--- config.mk ---
export PLATFORM = ihp-sg13g2
export DESIGN_NAME = latch_bank_writer
export DESIGN_NICKNAME = d
export VERILOG_FILES = /design/src/rtl/latch_bank_writer.sv
export SDC_FILE = /design/constraint.sdc
export NUM_CORES = 1
export LEC_CHECK = 0
export ABC_AREA = 1
export BUFFER_PORTS_ARGS = -buffer_cell sg13g2_buf_1
export CORE_UTILIZATION = 25
export DETAILED_ROUTE_END_ITERATION = 16
export GPL_TIMING_DRIVEN = 0
export HOLD_SLACK_MARGIN = 0.05
export PLACE_DENSITY_LB_ADDON = 0.08
export SLEW_MARGIN = 15
export SYNTH_ARGS = -nofsm -noshare
export SYNTH_HDL_FRONTEND = slang
export SYNTH_SLANG_ARGS = --single-unit
--- constraint.sdc ---
create_clock -name clk -period 2.4 [get_ports clk]
set_clock_uncertainty 0.15 [all_clocks]
set_input_delay 0.36 -clock clk [delete_from_list [all_inputs] [get_ports clk]]
set_output_delay 0.36 -clock clk [all_outputs]
set_load 0.005 [all_outputs]
--- src/rtl/latch_bank_writer.sv ---
// Drives one (addr, data) write into a latch bank: data goes on the bus, then the one-hot crit pulses, then data is held.
// A write finishes SETUP_CYC+CRIT_CYC+HOLD_CYC edges after acceptance; wrReady is low for that whole time.
module latch_bank_writer #(
  parameter int WIDTH       = 8,
  parameter int NUM_LATCHES = 4,
  parameter int SETUP_CYC   = 2,
  parameter int CRIT_CYC    = 3,
  parameter int HOLD_CYC    = 2,
  localparam int AW = (NUM_LATCHES > 1) ? $clog2(NUM_LATCHES) : 1
) (
  input  logic                   clk,
  input  logic                   resetN,
  input  logic                   wrValid,
  output logic                   wrReady,
  input  logic [AW-1:0]          wrAddr,
  input  logic [WIDTH-1:0]       wrData,
  output logic [WIDTH-1:0]       dataOut,
  output logic [NUM_LATCHES-1:0] crit,
  output logic                   busy,
  output logic                   done,
  output logic                   badAddr
);

  localparam int MAXC = (SETUP_CYC > CRIT_CYC) ?
                        ((SETUP_CYC > HOLD_CYC) ? SETUP_CYC : HOLD_CYC) :
                        ((CRIT_CYC > HOLD_CYC) ? CRIT_CYC : HOLD_CYC);
  localparam int CW = $clog2(MAXC) + 1;

  // Each phase counter loads (length - 1) on entry and the phase ends when it reaches zero.
  localparam logic [CW-1:0] SETUP_LD = CW'(SETUP_CYC - 1);
  localparam logic [CW-1:0] CRIT_LD  = CW'(CRIT_CYC - 1);
  localparam logic [CW-1:0] HOLD_LD  = CW'(HOLD_CYC - 1);

  typedef enum logic [1:0] {
    IDLE  = 2'd0,
    SETUP = 2'd1,
    CRIT  = 2'd2,
    HOLD  = 2'd3
  } state_t;

  state_t                   state;
  state_t                   nextState;
  logic [CW-1:0]            phaseCnt;
  logic [CW-1:0]            cntNext;
  logic [AW-1:0]            addrQ;
  logic                     addrBadQ;
  logic                     wrAddrBad;
  logic                     accept;
  logic                     phaseEnd;
  logic [WIDTH-1:0]         dataNext;
  logic [NUM_LATCHES-1:0]   critNext;
  logic                     busyNext;
  logic                     doneNext;
  logic                     badNext;

  assign wrReady   = (state == IDLE) && resetN;
  assign accept    = wrValid && wrReady;
  assign phaseEnd  = (phaseCnt == '0);
  assign wrAddrBad = (32'(wrAddr) >= NUM_LATCHES);

  always_ff @(posedge clk) begin
    if (!resetN) begin
      state    <= IDLE;
      phaseCnt <= '0;
      addrQ    <= '0;
      addrBadQ <= 1'b0;
      dataOut  <= '0;
      crit     <= '0;
      busy     <= 1'b0;
      done     <= 1'b0;
      badAddr  <= 1'b0;
    end else begin
      state    <= nextState;
      phaseCnt <= cntNext;
      if (accept) begin
        addrQ    <= wrAddr;
        addrBadQ <= wrAddrBad;
      end
      dataOut  <= dataNext;
      crit     <= critNext;
      busy     <= busyNext;
      done     <= doneNext;
      badAddr  <= badNext;
    end
  end

  always_comb begin
    nextState = state;
    case (state)
      IDLE:    if (accept)   nextState = SETUP;
      SETUP:   if (phaseEnd) nextState = CRIT;
      CRIT:    if (phaseEnd) nextState = HOLD;
      HOLD:    if (phaseEnd) nextState = IDLE;
      default: nextState = IDLE;
    endcase
  end

  always_comb begin
    cntNext = phaseCnt;
    if (nextState != state) begin
      case (nextState)
        SETUP:   cntNext = SETUP_LD;
        CRIT:    cntNext = CRIT_LD;
        HOLD:    cntNext = HOLD_LD;
        default: cntNext = '0;
      endcase
    end else if (!phaseEnd) begin
      cntNext = phaseCnt - CW'(1);
    end

    // Bus only moves on acceptance, so it is frozen through CRIT and HOLD.
    dataNext = accept ? wrData : dataOut;

    // An out-of-range address runs the full sequence with every enable held low.
    critNext = '0;
    if (nextState == CRIT && !addrBadQ) begin
      for (int i = 0; i < NUM_LATCHES; i++) begin
        critNext[i] = (32'(addrQ) == i);
      end
    end

    busyNext = (nextState != IDLE);
    doneNext = (state == HOLD) && phaseEnd;
    badNext  = doneNext && addrBadQ;
  end

endmodule

==> qor.yml <==
timing:
  finalCritPeriodShare_pct: 55.8
  slew_headroom_pct: 89.8
  fin_tns_setup_ns: 0
  rsz0062_at_grt: "no"
  fmax_mhz: 746
  hold_viol: 0
  worst_hold_slack_ns: 0.138
  fanout_violations: 0
  worstMarginPinSlew_ns: 0.257
  setup_viol: 0
  drv_slew: 0
  setup_slack_ns: 1.06
  fin_crit_ns: 1.34
cts:
  postCtsSetupBuffers: 0
  ctsHoldBuffers: 0
  cts_tree: "built"
  cts-resized-gates: 0
  cts.sinks: 21
  htree_levels: 2
  clk_latency_ns: 0.19
  root_buffer: "buf_4"
  path_clk_slew_ns: 0.04
  cts_buffer_depth: 2
  numCtsBuffers: 5
final_layout:
  area_growth_pct: 27.5
  multi_input_area_um2: 481
  regArea_um2: 1030
  postLayoutCoreUtil_pct: 32.8
  final_nets: 169
  n_antenna_cell: 0
  fin_cells: 157
  fillers: 450
  drive_gt1_share_pct: 4.46
worst_hold_path:
  hold_end: "dataOut[0]"
  whs_path_depth: 2
  hold_start: "dataOut[0]"
  hp-class: "reg2reg"
worst_setup_path:
  reg2reg_to: "dataOut[6]"
  worstPathArrival_ns: 0.83
  cp_max_fo: 6
  endpoint_kind: "output pin"
  r2r_slack_ns: 1.20
  critical_path_class: "in2out"
  startpoint_type: "input port"
  required_ns: 1.89
  r2r_cells: 6
  rr_startpoint: "state[0]"
power_and_ir_drop:
  p_int_mw: 0.669
  power_frac_comb_pct: 15.5
  power_leakage_nw: 271
  peakVddDrop_mv: 1.53
  pwr-share-clk_pct: 19.1
  p_sw_share_pct: 21.7
  seqPwrFrac_pct: 65.4
  power_density_nw_per_um2: 407
  p_switching_mw: 0.185
die:
  io_pins: 29
  core-area_um2: 6400
  die_w_um: 116
  fp-row-count: 21
  initial_utilization_pct: 25.7
  dieHeight_um: 116
  taps: 0
  die-area_um2: 13500
detailed_routing:
  drt_wl_total_mm: 3.13
  routedWlPerCell_um: 19.9
  drtIter0Drc: 49
  dr.pass1.iters: 4
  drcViolationCount: 0
  viasPerCell: 4.69
  num_vias: 736
  ant_nets: 0
job:
  cap_violations: 0
global_route:
  grt_usage_pct: 3.55
  grt_pass1_wl_mm: 5.09
  antenna_found_initial: 0
  grt_overflow: 0
  grt_max_degree: 9
  first_global_vias: 827
logic_synthesis:
  syn_inst: 99
  synth_cell_type_count: 16
  yosys.area.top_type: "dfrbpq_1"
  yosys-top-cells-area: "dfrbpq_1 (63%), a21oi_1 (7.2%), o21ai_1 (6.1%), inv_1 (5.6%), nor3_1 (4.4%)"
  syn-cell-area_um2: 1650
  synth_top_area_share_pct: 62.5
  syn_avg_cell_area_um2: 16.6
  seq_area_frac_synth_pct: 62.5
  synth_seq_cells: 21
  yosysWarnings: 1
outcome:
  status: "complete, no violations"
place:
  dpl_worst_slack_ns: 0.942
  port_buffers: 27
  placed_cells: 149
  hpwl_mm: 2.49
  place_congestion: 0.505
==> cell type report <==
type / count / share of cell area [%]
Tie cell: 22 / 7.61
Clock inverter: 3 / 0.779
Inverter: 17 / 4.41
Clock buffer: 5 / 3.46
Buffer: 4 / 1.38
Multi-Input combinational cell: 55 / 22.9
Sequential cell: 21 / 49.0
Timing Repair Buffer: 30 / 10.4
==> cell usage in the layout (no fill, tap or decap) <==
cell type / n
a21oi_1: 13
a22oi_1: 1
and2_1: 2
buf_1: 34
buf_4: 5
dfrbpq_1: 21
inv_1: 20
nand2_1: 8
nand2_2: 1
nand3_1: 3
nand4_1: 1
nor2_1: 6
nor2_2: 1
nor3_1: 8
o21ai_1: 11
tiehi: 21
tielo: 1
==> power groups by stage <==
stage               sequential (mW)  combinational (mW)  clock, mW
floorplan                     0.562              0.0883          0
global placement              0.564               0.130          0
detailed placement            0.565               0.134          0
CTS                           0.559               0.135      0.172
global route                  0.563               0.155      0.186
finish                        0.559               0.132      0.163
==> routing by layer <==
metal   vias up  GRT usage [%]  wire length (um)
Metal5        -              0                 0
Metal4        0              0                15
Metal3        6           6.22              1520
Metal2      297           8.22              1600
Metal1      433              -                 -
==> Yosys cell counts <==
master    instances
a21oi_1          13
a22oi_1           1
and2_1            2
buf_1             4
dfrbpq_1         21
inv_1            17
nand2_1           8
nand2_2           1
nand3_1           3
nand4_1           1
nor2_1            6
nor2_2            1
nor3_1            8
o21ai_1          11
tiehi             1
tielo             1
==> through the flow <==
stage / instance area, um2 / total power, mW
6_report: 2100 / 0.854
5_1_grt: 2100 / 0.903
4_1_cts: 2100 / 0.866
3_5_place_dp: 2010 / 0.700
3_3_place_gp: 1990 / 0.694
2_1_floorplan: 1790 / 0.651
==> worst max-delay path, cell delays in order <==
cell and delay (ns):
buf_1 0.12, inv_1 0.12, nor3_1 0.12, buf_1 0.10
==> registers in the layout, indices dropped and copies added, names as in the netlist <==
signal / count
dataOut: 8
addrQ: 2
crit: 4
done: 1
phaseCnt: 3
busy: 1
state: 2
==> how the worst max path moves through the flow <==
| stage | from | endpoint | depth (start not counted) |
|---|---|---|---|
| after floorplan | wrValid | phaseCnt[1] | 5 |
| after global placement | resetN | wrReady | 4 |
| after detailed placement | resetN | dataOut[6] | 6 |
| after CTS | resetN | wrReady | 4 |
| after global routing | resetN | wrReady | 4 |
| final | resetN | wrReady | 4 |
==> logic make-up after synthesis <==
group           after synthesis  synth area share (%)
simple gates                 30                  15.3
other cells                   2                 0.882
buf+inv                      21                  7.39
flops                        21                  62.5
compound gates               25                  13.9
(Power assumes the default switching activity.)
